### config.mk
export PLATFORM = asap7
export DESIGN_NAME = lru_age_array
export DESIGN_NICKNAME = d
export VERILOG_FILES = /design/src/rtl/lru_pkg.sv /design/src/rtl/lru_age_set.sv /design/src/rtl/lru_age_array.sv
export SDC_FILE = /design/constraint.sdc
export NUM_CORES = 1
export LEC_CHECK = 0
export BUFFER_PORTS_ARGS = -buffer_cell BUFx3_ASAP7_75t_R
export CAP_MARGIN = 0
export CORE_MARGIN = 3
export CORE_UTILIZATION = 69
export CORNER = TC
export CTS_CLUSTER_SIZE = 16
export DETAILED_ROUTE_END_ITERATION = 10
export GPL_ROUTABILITY_DRIVEN = 0
export PLACE_DENSITY = 0.93
export REMOVE_ABC_BUFFERS = 1
export SYNTH_ARGS = -nofsm -noshare
export SYNTH_HDL_FRONTEND = slang
export SYNTH_SLANG_ARGS = --single-unit
### constraint.sdc
# times in ps, capacitances in fF
create_clock -name clk -period 1770 [get_ports clk]
set_input_delay 442.5 -clock clk [delete_from_list [all_inputs] [get_ports clk]]
set_output_delay 442.5 -clock clk [all_outputs]
set_load 1 [all_outputs]
### src/rtl/lru_pkg.sv
// Shared types and helpers for the true-LRU age array: operation encoding,
// index-width calculation and the per-way reset age.
package lru_pkg;

  typedef enum logic [1:0] {
    OP_NONE  = 2'd0,
    OP_TOUCH = 2'd1,
    OP_INVAL = 2'd2
  } lru_op_e;

  function automatic int calc_way_w(input int ways);
    return (ways < 2) ? 1 : $clog2(ways);
  endfunction

  // A single-set array still carries a 1-bit set index so ports never collapse to zero width.
  function automatic int calc_set_w(input int sets);
    return (sets < 2) ? 1 : $clog2(sets);
  endfunction

  function automatic int unsigned reset_age(input int unsigned way);
    return way;
  endfunction

endpackage

### src/rtl/lru_age_set.sv
// Combinational next-age and victim logic for one set's age permutation.
// Touch promotes a way to MRU (age 0); inval demotes it to LRU (age WAYS-1).
module lru_age_set
  import lru_pkg::*;
#(
  parameter int WAYS  = 4,
  parameter int WAY_W = 2
) (
  input  logic [WAYS-1:0][WAY_W-1:0] age_cur,
  input  logic [1:0]                 op,
  input  logic [WAY_W-1:0]           way,
  output logic [WAYS-1:0][WAY_W-1:0] age_nxt,
  output logic [WAY_W-1:0]           victim
);

  localparam logic [WAY_W-1:0] AGE_MAX = WAY_W'(WAYS - 1);

  logic [WAY_W-1:0] sel_age;

  always_comb begin
    sel_age = '0;
    for (int w = 0; w < WAYS; w++) begin
      if (way == WAY_W'(w)) sel_age = age_cur[w];
    end
  end

  always_comb begin
    age_nxt = age_cur;
    case (op)
      OP_TOUCH: begin
        for (int w = 0; w < WAYS; w++) begin
          if (way == WAY_W'(w))          age_nxt[w] = '0;
          else if (age_cur[w] < sel_age) age_nxt[w] = age_cur[w] + 1'b1;
        end
      end
      OP_INVAL: begin
        for (int w = 0; w < WAYS; w++) begin
          if (way == WAY_W'(w))          age_nxt[w] = AGE_MAX;
          else if (age_cur[w] > sel_age) age_nxt[w] = age_cur[w] - 1'b1;
        end
      end
      default: ;
    endcase
  end

  // Exactly one way holds AGE_MAX, so an OR-reduction replaces a priority encoder.
  always_comb begin
    victim = '0;
    for (int w = 0; w < WAYS; w++) begin
      if (age_nxt[w] == AGE_MAX) victim = victim | WAY_W'(w);
    end
  end

endmodule

### src/rtl/lru_age_array.sv
// True-LRU replacement state for a set-associative cache: one age permutation
// per set, touch/inval updates, and a registered victim lookup with forwarding.
module lru_age_array
  import lru_pkg::*;
#(
  parameter  int WAYS  = 4,
  parameter  int SETS  = 8,
  localparam int WAY_W = calc_way_w(WAYS),
  localparam int SET_W = calc_set_w(SETS)
) (
  input  logic             clk,
  input  logic             reset_n,
  input  logic             touch,
  input  logic [SET_W-1:0] touch_set,
  input  logic [WAY_W-1:0] touch_way,
  input  logic             inval,
  input  logic [SET_W-1:0] inval_set,
  input  logic [WAY_W-1:0] inval_way,
  input  logic             rd_en,
  input  logic [SET_W-1:0] rd_set,
  output logic             victim_valid,
  output logic [WAY_W-1:0] victim_way
);

  logic [WAYS-1:0][WAY_W-1:0] age_q [SETS];
  logic [WAYS-1:0][WAY_W-1:0] age_d [SETS];
  logic [1:0]                 set_op [SETS];
  logic [WAY_W-1:0]           set_way [SETS];
  logic [WAY_W-1:0]           set_victim [SETS];

  logic             victim_valid_q, victim_valid_d;
  logic [WAY_W-1:0] victim_way_q, victim_way_d;
  logic [WAY_W-1:0] victim_sel;

  for (genvar s = 0; s < SETS; s++) begin : g_set
    logic touch_hit, inval_hit;

    // A touch on the same set wins; the colliding inval is dropped.
    assign touch_hit  = touch && (touch_set == SET_W'(s));
    assign inval_hit  = inval && (inval_set == SET_W'(s));
    assign set_op[s]  = touch_hit ? OP_TOUCH : (inval_hit ? OP_INVAL : OP_NONE);
    assign set_way[s] = touch_hit ? touch_way : inval_way;

    lru_age_set #(
      .WAYS  (WAYS),
      .WAY_W (WAY_W)
    ) u_set (
      .age_cur (age_q[s]),
      .op      (set_op[s]),
      .way     (set_way[s]),
      .age_nxt (age_d[s]),
      .victim  (set_victim[s])
    );
  end

  always_comb begin
    victim_sel = '0;
    for (int s = 0; s < SETS; s++) begin
      if (rd_set == SET_W'(s)) victim_sel = set_victim[s];
    end
  end

  always_comb begin
    victim_valid_d = rd_en;
    victim_way_d   = rd_en ? victim_sel : victim_way_q;
  end

  always_ff @(posedge clk or negedge reset_n) begin
    if (!reset_n) begin
      for (int s = 0; s < SETS; s++) begin
        for (int w = 0; w < WAYS; w++) begin
          age_q[s][w] <= WAY_W'(reset_age(w));
        end
      end
      victim_valid_q <= 1'b0;
      victim_way_q   <= '0;
    end else begin
      for (int s = 0; s < SETS; s++) begin
        age_q[s] <= age_d[s];
      end
      victim_valid_q <= victim_valid_d;
      victim_way_q   <= victim_way_d;
    end
  end

  assign victim_valid = victim_valid_q;
  assign victim_way   = victim_way_q;

endmodule
==> results of run 1 <==
==> registers in the layout, summed over array words and instances (netlist names) <==
name	cells
victim_valid	1
victim_way	2
age_q	64
==> Yosys cell counts (2+ instances only) <==
| cell | count |
|---|---|
| AND2x2 | 75 |
| AND2x4 | 2 |
| AND3x1 | 48 |
| AND4x1 | 31 |
| AND5x1 | 6 |
| AO211x2 | 8 |
| AO21x1 | 122 |
| AO221x1 | 23 |
| AO222x2 | 4 |
| AO22x1 | 8 |
| AO31x2 | 10 |
| AO32x1 | 34 |
| AOI211x1 | 15 |
| AOI21x1 | 31 |
| AOI221x1 | 11 |
| AOI22x1 | 16 |
| BUFx2 | 64 |
| BUFx3 | 6 |
| BUFx6f | 7 |
| DFFASRHQNx1 | 67 |
| INVx1 | 104 |
| MAJx2 | 24 |
| NAND2x1 | 88 |
| NAND2x2 | 2 |
| NAND3x1 | 2 |
| NOR2x1 | 48 |
| NOR3x1 | 4 |
| OA211x2 | 43 |
| OA21x2 | 67 |
| OA222x2 | 3 |
| OA22x2 | 8 |
| OA31x2 | 11 |
| OAI21x1 | 33 |
| OAI22x1 | 11 |
| OR2x2 | 37 |
| OR3x1 | 55 |
| OR4x1 | 22 |
| OR5x1 | 5 |
==> layout make-up <==
class	instances	area share
clock buffer	14	0.0117
clock inverter	1	0.000527
inverter	104	0.0329
multi-input combinational	912	0.716
sequential	67	0.184
tap	100	0.0211
tie	67	0.0212
timing repair buffer	21	0.0133
==> path summary, 6_finish.rpt <==
kind	endpoint	slack [ps]	cells past startpoint
setup reg to reg	victim_way[0]	1295	11
hold reg to reg	age_q[37]	71	1
max in group asynchronous	age_q[53]	1215	2
setup / recovery	victim_way[1]	799	12
hold / removal	age_q[37]	71	1
min in group asynchronous	age_q[41]	375	1
==> cells by family (layout without fill, tap and decap cells) <==
logic type,after synthesis,after routing,synth area share
AOI/OAI and AO/OA,459,459,0.417
xor gates and xnor gates,1,1,0.00118
adders and majority gates,24,24,0.0233
buffers and inverters,182,140,0.0803
DFF,67,67,0.188
other,1,67,0.000323
and+or+nand+nor,428,428,0.291
==> critical path, delay by kind of cell <==
family / cells / cell delay, ps
AND/OR/NAND/NOR: 4 / 207
buffers and inverters: 2 / 123
AO/OA/AOI/OAI: 6 / 237
==> power breakdown <==
group	leakage [nW]	total (mW)	switching [mW]	internal [mW]
logic	90.7	0.160	0.0845	0.0754
clock network	2.07	0.0335	0.0169	0.0166
registers	11.3	0.0844	0.0256	0.0588
total	104	0.278	0.127	0.151
==> stage by stage <==
step	power, mW	cell area (um2)
after floorplan	0.218	132
after global placement	0.238	137
after detailed placement	0.241	137
after CTS	0.274	138
after global routing	0.286	138
final	0.278	138
==> layer usage <==
| metal | vias up | GRT usage | routed length (um) | share of wire |
|---|---|---|---|---|
| M1 | 4302 | - | - | - |
| M2 | 6303 | 0.206 | 990 | 0.30 |
| M3 | 1277 | 0.198 | 1680 | 0.51 |
| M4 | 126 | 0.0227 | 517 | 0.16 |
| M5 | 8 | 0.0267 | 132 | 0.040 |
| M6 | 2 | 0 | 5 | 0.0015 |
| M7 | - | 0 | 0 | 0 |
==> Flow_metrics.wiki, run 1 <==
{| class="wikitable"
! Metric !! Value
|-
| Overall die width || 20.0 um
|-
| Depth of the CTS H-tree || 3
|-
| Routed wirelength normalized by instance count || 2.59 um
|-
| Total wire length after detailed routing || 3330 um
|-
| Setup repair after global routing missed its margin || no
|-
| CTS-repair resized insts || 0
|-
| Clock sink count || 67
|-
| Port Buf Inserts || 20
|-
| Peak supply drop || 532 uV
|-
| Clock buffer count from CTS || 9
|-
| Total of endpoints with negative setup slack in the final report || 0
|-
| Area inside the core boundary || 188 um2
|-
| Result of the run || finished clean
|-
| Buffer depth of the longest clock path || 2
|-
| Clock skew after layout || 5.90 ps
|-
| Post-layout utilization of the core || 0.736
|-
| Crit path DAT || 1019 ps
|-
| Setup TNS || 0 ps
|-
| CTS Hold Buffers Added || 0
|-
| Count of pins on the block boundary || 21
|-
| Fin crit period || 971 ps
|-
| Clock tree from TritonCTS || done
|-
| Data required time at the worst endpoint || 1818 ps
|-
| Critical path origin || touch_set[1]
|-
| Worst Hold Margin || 71.2 ps
|-
| Max frequency || 1030 MHz
|-
| Number of buffers inserted by post-CTS setup repair || 0
|-
| FF+latch count, synth || 67
|-
| Initial Utilization || 0.720
|-
| Total of max-cap violations || 0
|-
| Worst setup slack before clock tree synthesis || 752 ps
|-
| DP Cell Count || 1271
|-
| Overall fraction of global-route tracks in use || 0.0941
|-
| Largest fanout on the critical path || 26
|-
| Sequential cell area || 25.4 um2
|-
| FILL cells || 989
|-
| Top cells by area, synth || DFFASRHQNx1 19%, AO21x1 7.9%, NAND2x1 5.7%
|-
| Master of the slowest instance on the critical path || AND4x1
|-
| Share of the clock period used by the worst path after layout || 0.549
|-
| Combined area of all synthesized cells || 135 um2
|-
| Insertion delay to the later sink of the worst-skew pair || 67 ps
|-
| Library cell occupying the most area in the post-synthesis netlist || DFFASRHQNx1
|-
| Async set-reset flop share out of synthesis || 1.00
|-
| Synth-to-layout area growth || 2.22%
|-
| Count of TritonRoute iterations in the first routing pass || 5
|-
| Final cell count without fillers || 1286
|-
| Critical-path cell list || BUFx3 -> INVx1 -> AND4x1 -> OAI21x1 -> AO21x1 -> OAI21x1 -> AOI221x1 -> OR4x1 -> AND3x1 -> OAI22x1 -> AND4x1 -> OA31x2
|-
| Max_slew headroom || 0.354
|-
| Max-slew violation total from the final report || 0
|-
| Number of instances in the synthesized netlist || 1162
|-
| Vias per cell || 9.35
|-
| Die span in y || 20.0 um
|-
| Number of antenna repair diodes || 0
|-
| Number of warnings reported in the yosys synthesis log || 1
|-
| Layout cell share with drive strength beyond 1 || 0.282
|-
| Floorplan row count || 50
|-
| Final hold violation count || 0
|-
| Launching point of the worst reg2reg path || age_q[21]
|-
| Primary FF master, synth || DFFASRHQNx1
|-
| Net count reported at finish || 1200
|-
| Worst-path clk slew || 23 ps
|-
| Multi-input logic area || 99.1 um2
|-
| Clk root buf || BUFx4
|-
| Areal power density over the cells || 2010 nW/um2
|-
| Least setup slack across all paths after layout || 799 ps
|-
| Via count of the first global-routing pass || 10300
|-
| Hold Path Origin || age_q[36]
|-
| Remaining design rule violation count || 0
|-
| Worst hold-check path type || reg2reg
|-
| Via count || 12000
|-
| Leakage power of the design || 104 nW
|-
| Leading cell type in the layout, fill and taps excluded || AO21x1
|-
| Peak per-stage delay on the critical path || 102 ps
|-
| Remaining number of nets flagged by the antenna check after routing || 0
|-
| Register area share after synthesis || 0.188
|-
| Hpwl dp || 2440 um
|-
| Global-route wire length before repair || 5170 um
|-
| Full die area || 400 um2
|-
| Pin count of the biggest net entering global routing || 51
|-
| Post-Synthesis Mean Instance Area || 0.117 um2
|-
| Iter 0 DRT Violations || 366
|-
| Count of distinct cell types in the synthesized netlist || 45
|-
| Type of origin of the critical path || primary input
|-
| Endpoint type of the worst setup path || flip-flop
|-
| Tightest Pin Transition || 207 ps
|-
| Highest-count cells in the layout ignoring fill and taps || 122 x AO21x1, 104 x INVx1, 88 x NAND2x1
|-
| Setup Crit Path Kind || in2reg
|-
| GR Overflow Total || 0
|-
| Yosys top cell area share || 0.188
|}
No activity file was read; power rests on OpenSTA's default activity.
==> run 2, diff against run 1 <==
--- a/config.mk
+++ b/config.mk
@@ -8,12 +8,12 @@
 export BUFFER_PORTS_ARGS = -buffer_cell BUFx3_ASAP7_75t_R
 export CAP_MARGIN = 0
 export CORE_MARGIN = 3
-export CORE_UTILIZATION = 69
+export CORE_UTILIZATION = 58
 export CORNER = TC
 export CTS_CLUSTER_SIZE = 16
 export DETAILED_ROUTE_END_ITERATION = 10
 export GPL_ROUTABILITY_DRIVEN = 0
-export PLACE_DENSITY = 0.93
+export PLACE_DENSITY = 0.84
 export REMOVE_ABC_BUFFERS = 1
 export SYNTH_ARGS = -nofsm -noshare
 export SYNTH_HDL_FRONTEND = slang
==> constraint.sdc (replaced) <==
# times in ps, capacitances in fF
create_clock -name clk -period 830 [get_ports clk]
set_input_delay 207.5 -clock clk [delete_from_list [all_inputs] [get_ports clk]]
set_output_delay 207.5 -clock clk [all_outputs]
set_load 1 [all_outputs]
==> Flow_metrics.wiki, run 2 (synthesis results as in run 1) <==
{| class="wikitable"
! Metric !! Value
|-
| Remaining design rule violation count || 0
|-
| Via count of the first global-routing pass || 10300
|-
| Number of buffers inserted by post-CTS setup repair || 0
|-
| Total wire length after detailed routing || 3320 um
|-
| Result of the run || finished clean
|-
| Clock skew after layout || 4.48 ps
|-
| FF-to-FF setup slack || 360 ps
|-
| Crit path DAT || 742 ps
|-
| Worst setup slack before clock tree synthesis || 94.2 ps
|-
| Iter 0 DRT Violations || 397
|-
| Pin count of the biggest net entering global routing || 44
|-
| Data required time at the worst endpoint || 891 ps
|-
| Hold Path Origin || age_q[36]
|-
| Die span in y || 21.3 um
|-
| Full die area || 453 um2
|-
| Worst hold endpoint || age_q[37]
|-
| Final hold violation count || 0
|-
| Synth-to-layout area growth || 3.11%
|-
| Insertion delay to the later sink of the worst-skew pair || 67 ps
|-
| Clock buffer count from CTS || 9
|-
| Fin crit period || 681 ps
|-
| Worst Hold Margin || 66.7 ps
|-
| Biggest register || age_q
|-
| Clock sink count || 67
|-
| Port Buf Inserts || 20
|-
| Floorplan row count || 55
|-
| Buffer depth of the longest clock path || 2
|-
| CTS-repair resized insts || 0
|-
| Total of max-cap violations || 0
|-
| Depth of the CTS H-tree || 3
|-
| Least setup slack across all paths after layout || 149 ps
|-
| Max-slew violation total from the final report || 0
|-
| GR Overflow Total || 0
|-
| FILL cells || 1182
|-
| FF-to-FF End || victim_way[1]
|-
| Tightest Pin Transition || 164 ps
|-
| Launching point of the worst reg2reg path || age_q[21]
|-
| Leakage power of the design || 105 nW
|-
| Setup TNS || 0 ps
|-
| Worst-path clk slew || 24 ps
|-
| Min-Delay Path Depth || 1
|-
| Endpoint type of the worst setup path || flip-flop
|-
| Overall power || 0.593 mW
|-
| Hpwl dp || 2450 um
|-
| Max_slew headroom || 0.486
|-
| Clock tree from TritonCTS || done
|-
| Peak supply drop || 1310 uV
|-
| Final cell count without fillers || 1307
|-
| Total of endpoints with negative setup slack in the final report || 0
|-
| Remaining number of nets flagged by the antenna check after routing || 0
|-
| Overall fraction of global-route tracks in use || 0.0845
|-
| Largest register FFs || 64
|-
| CTS Hold Buffers Added || 0
|-
| Count of TritonRoute iterations in the first routing pass || 4
|-
| Layout cell share with drive strength beyond 1 || 0.289
|-
| Number of cell instances on the worst register-to-register path || 11
|-
| Highest-count cells in the layout ignoring fill and taps || 122 x AO21x1, 104 x INVx1, 88 x NAND2x1
|-
| Share of the clock period used by the worst path after layout || 0.821
|-
| Number of antenna repair diodes || 0
|-
| Type of origin of the critical path || primary input
|-
| Net count reported at finish || 1210
|-
| Vias per cell || 9.20
|-
| Overall die width || 21.3 um
|-
| Initial Utilization || 0.599
|-
| DP Cell Count || 1291
|-
| Setup repair after global routing missed its margin || no
|-
| Via count || 12000
|-
| Routed wirelength normalized by instance count || 2.54 um
|-
| Global-route wire length before repair || 5220 um
|-
| Leading cell type in the layout, fill and taps excluded || AO21x1
|-
| Count of pins on the block boundary || 21
|-
| Clk root buf || BUFx4
|-
| Worst hold-check path type || reg2reg
|-
| Area inside the core boundary || 226 um2
|-
| Max frequency || 1470 MHz
|-
| Largest fanout on the critical path || 21
|-
| Setup Crit Path Kind || in2reg
|-
| Areal power density over the cells || 4250 nW/um2
|}
-- run 2: cell count changes in the layout (fill, tap and decap cells not counted), sizes merged --
cell | previous run | this run
INV | 105 | 109
BUF | 35 | 42
-- run 2: layout make-up --
| cell class | count | area (um2) | share of cell area |
|---|---|---|---|
| multi-input combinational | 912 | 99.1 | 0.710 |
| sequential | 67 | 25.4 | 0.182 |
| inverter | 104 | 4.55 | 0.0326 |
| tap | 110 | 3.21 | 0.0230 |
| tie | 67 | 2.93 | 0.0210 |
| timing repair buffer | 31 | 2.71 | 0.0194 |
| clock buffer | 11 | 1.33 | 0.00950 |
| clock inverter | 5 | 0.408 | 0.00292 |
-- run 2: worst max path at each step --
stage | startpoint | to | slack (ps) | cells after the start
after floorplan | touch_set[1] | victim_way[1] | 152 | 11
after global placement | touch | victim_way[0] | 106 | 12
after detailed placement | touch | victim_way[0] | 94 | 12
after CTS | touch | victim_way[0] | 165 | 12
after global routing | touch | victim_way[0] | 148 | 12
final | touch | victim_way[0] | 149 | 12
-- run 2: worst max-delay path, stage by stage --
cell and delay [ps]:
BUFx3 33, INVx1 58, OR4x1 89, AOI21x1 55
AO211x2 60, AOI211x1 24, OA21x2 29, AO221x1 32
OA211x2 40, OR3x1 32, OR5x1 45, OA31x2 25
-- run 2: power breakdown --
group          switching [mW]  internal [mW]
logic                   0.179          0.161
clock network          0.0407         0.0322
registers              0.0540          0.125
total                   0.274          0.319
-- run 2: layer usage --
layer  GRT usage  routed length [um]  vias to the layer above
M1             -                   -                     4323
M2         0.193                1090                     6479
M3         0.170                1630                     1109
M4        0.0240                 494                      109
M5        0.0221                 107                        2
M6             0                   0                        0
M7             0                   0                        -
-- run 2: per-stage QoR --
step	instance area (um2)	utilization
after floorplan	132	-
after global placement	138	0.610
after detailed placement	138	0.610
after CTS	140	0.617
after global routing	140	0.617
final	140	0.617
==> run 3, diff against run 2 <==
--- a/config.mk
+++ b/config.mk
@@ -8,12 +8,12 @@
 export BUFFER_PORTS_ARGS = -buffer_cell BUFx3_ASAP7_75t_R
 export CAP_MARGIN = 0
 export CORE_MARGIN = 3
-export CORE_UTILIZATION = 58
+export CORE_UTILIZATION = 64
 export CORNER = TC
 export CTS_CLUSTER_SIZE = 16
 export DETAILED_ROUTE_END_ITERATION = 10
 export GPL_ROUTABILITY_DRIVEN = 0
-export PLACE_DENSITY = 0.84
+export PLACE_DENSITY = 0.87
 export REMOVE_ABC_BUFFERS = 1
 export SYNTH_ARGS = -nofsm -noshare
 export SYNTH_HDL_FRONTEND = slang
==> constraint.sdc (replaced) <==
# times in ps, capacitances in fF
create_clock -name clk -period 650 [get_ports clk]
set_input_delay 162.5 -clock clk [delete_from_list [all_inputs] [get_ports clk]]
set_output_delay 162.5 -clock clk [all_outputs]
set_load 1 [all_outputs]
==> Flow_metrics.wiki, run 3 (synthesis results as in run 1) <==
{| class="wikitable"
! Metric !! Value
|-
| Remaining number of nets flagged by the antenna check after routing || 0
|-
| Max frequency || 1730 MHz
|-
| Areal power density over the cells || 5360 nW/um2
|-
| GR Overflow Total || 0
|-
| Setup Crit Path Kind || in2reg
|-
| Cell area after placement || 140 um2
|-
| Relative contribution of the clock network to total power || 0.119
|-
| Routed wirelength normalized by instance count || 2.48 um
|-
| Insertion delay to the later sink of the worst-skew pair || 66 ps
|-
| Category of cells accounting for the largest share of critical-path delay || compound AO/OA/AOI/OAI gates
|-
| Type of origin of the critical path || primary input
|-
| Layout cell share with drive strength beyond 1 || 0.304
|-
| Biggest register || age_q
|-
| Data required time at the worst endpoint || 697 ps
|-
| Number of buffers inserted by post-CTS setup repair || 0
|-
| Setup TNS || 0 ps
|-
| Total of max-cap violations || 0
|-
| Via count || 12100
|-
| Peak per-stage delay on the critical path || 65 ps
|-
| Worst-path clk slew || 22 ps
|-
| Initial Utilization || 0.666
|-
| Sequential Power Share || 0.301
|-
| Share of the clock period used by the worst path after layout || 0.890
|-
| Result of the run || finished clean
|-
| Clock buffer count from CTS || 9
|-
| Buffer depth of the longest clock path || 2
|-
| Max-slew violation total from the final report || 0
|-
| Pin count of the biggest net entering global routing || 57
|-
| Endpoint type of the worst setup path || flip-flop
|-
| Port Buf Inserts || 20
|-
| Multi-input logic area || 99.1 um2
|-
| Full die area || 422 um2
|-
| Overall die width || 20.5 um
|-
| DP Cell Count || 1311
|-
| Area inside the core boundary || 203 um2
|-
| Max_slew headroom || 0.324
|-
| Clock sink count || 67
|-
| Master of the slowest instance on the critical path || AND4x1
|-
| Switching power as a share of total power || 0.458
|-
| Critical-path cell list || BUFx3 -> INVx1 -> AND4x1 -> OAI21x1 -> AO21x1 -> OAI21x1 -> AOI221x1 -> OR4x1 -> AND3x1 -> OAI22x1 -> AND4x1 -> OA31x2
|-
| CTS-repair resized insts || 0
|-
| Depth of the CTS H-tree || 3
|-
| FILL cells || 1053
|-
| Largest register FFs || 64
|-
| Internal power component || 0.411 mW
|-
| Global-route wire length before repair || 5160 um
|-
| Count of pins on the block boundary || 21
|-
| CTS Hold Buffers Added || 0
|-
| Floorplan row count || 52
|-
| Total wire length after detailed routing || 3290 um
|-
| Remaining design rule violation count || 0
|-
| Clock skew after layout || 4.83 ps
|-
| Worst Hold Margin || 70.0 ps
|-
| Vias per cell || 9.11
|-
| Final hold violation count || 0
|-
| Number of antenna repair diodes || 0
|-
| Number of buffers and inverters on the critical path || 2
|-
| Total of endpoints with negative setup slack in the final report || 0
|-
| Clock tree from TritonCTS || done
|-
| Peak supply drop || 1580 uV
|-
| Overall power || 0.759 mW
|-
| Design area || 142 um2
|-
| Part of the total power dissipated in combinational logic || 0.580
|-
| Hpwl dp || 2510 um
|-
| Leading cell type in the layout, fill and taps excluded || AO21x1
|-
| Iter 0 DRT Violations || 582
|-
| Crit path DAT || 625 ps
|-
| Tightest Pin Transition || 216 ps
|-
| Psw || 0.347 mW
|-
| Count of TritonRoute iterations in the first routing pass || 5
|-
| Sequential cell area || 25.4 um2
|-
| Highest-count cells in the layout ignoring fill and taps || 122 x AO21x1, 104 x INVx1, 88 x NAND2x1
|-
| Largest fanout on the critical path || 15
|-
| Leakage power of the design || 109 nW
|-
| Net count reported at finish || 1236
|-
| Overall fraction of global-route tracks in use || 0.0886
|-
| Final cell count without fillers || 1327
|-
| Synth-to-layout area growth || 4.63%
|-
| Die span in y || 20.5 um
|-
| Setup repair after global routing missed its margin || no
|-
| Clk root buf || BUFx4
|-
| Via count of the first global-routing pass || 10300
|-
| Worst hold-check path type || reg2reg
|-
| Fin crit period || 578 ps
|}
[run 3: per-layer routing]
| layer | GRT usage | vias to the layer above | routed length (um) |
|---|---|---|---|
| M1 | - | 4375 | - |
| M2 | 0.201 | 6516 | 1040 |
| M3 | 0.189 | 1114 | 1690 |
| M4 | 0.0166 | 77 | 475 |
| M5 | 0.0186 | 8 | 79 |
| M6 | 0 | 2 | 3 |
| M7 | 0 | - | 1 |
[run 3: final cells by class]
| cell class | count | share of cell area |
|---|---|---|
| well taps | 104 | 0.0214 |
| tie cells | 67 | 0.0207 |
| inverters | 104 | 0.0321 |
| repair buffers | 57 | 0.0352 |
| clock inverters | 3 | 0.00175 |
| flip-flops and latches | 67 | 0.179 |
| clock buffers | 13 | 0.0102 |
| multi-input cells | 912 | 0.699 |
[run 3: power by group through the flow]
stage | Clock, mW | Combinational, mW | Sequential, mW
floorplan | 0 | 0.376 | 0.218
global placement | 0 | 0.427 | 0.229
detailed placement | 0 | 0.432 | 0.230
CTS | 0.0911 | 0.433 | 0.227
global route | 0.0955 | 0.455 | 0.231
finish | 0.0906 | 0.440 | 0.228
[run 3: worst paths after layout]
kind | startpoint | to | slack, ps | cells past startpoint
worst min-delay path | age_q[36] | age_q[37] | 70 | 1
min in group asynchronous | reset_n | age_q[35] | 129 | 1
worst max register to register | age_q[21] | victim_way[0] | 181 | 11
worst min register to register | age_q[36] | age_q[37] | 70 | 1
worst max-delay path | touch_set[1] | victim_way[1] | 72 | 12
max in group asynchronous | reset_n | age_q[13] | 393 | 2
[run 3: per-stage QoR]
stage	worst slack [ps]	utilization
finish	71.7	0.697
global route	66.1	0.697
CTS	82.0	0.697
detailed placement	15.0	0.689
global placement	24.7	0.689
floorplan	17.2	-
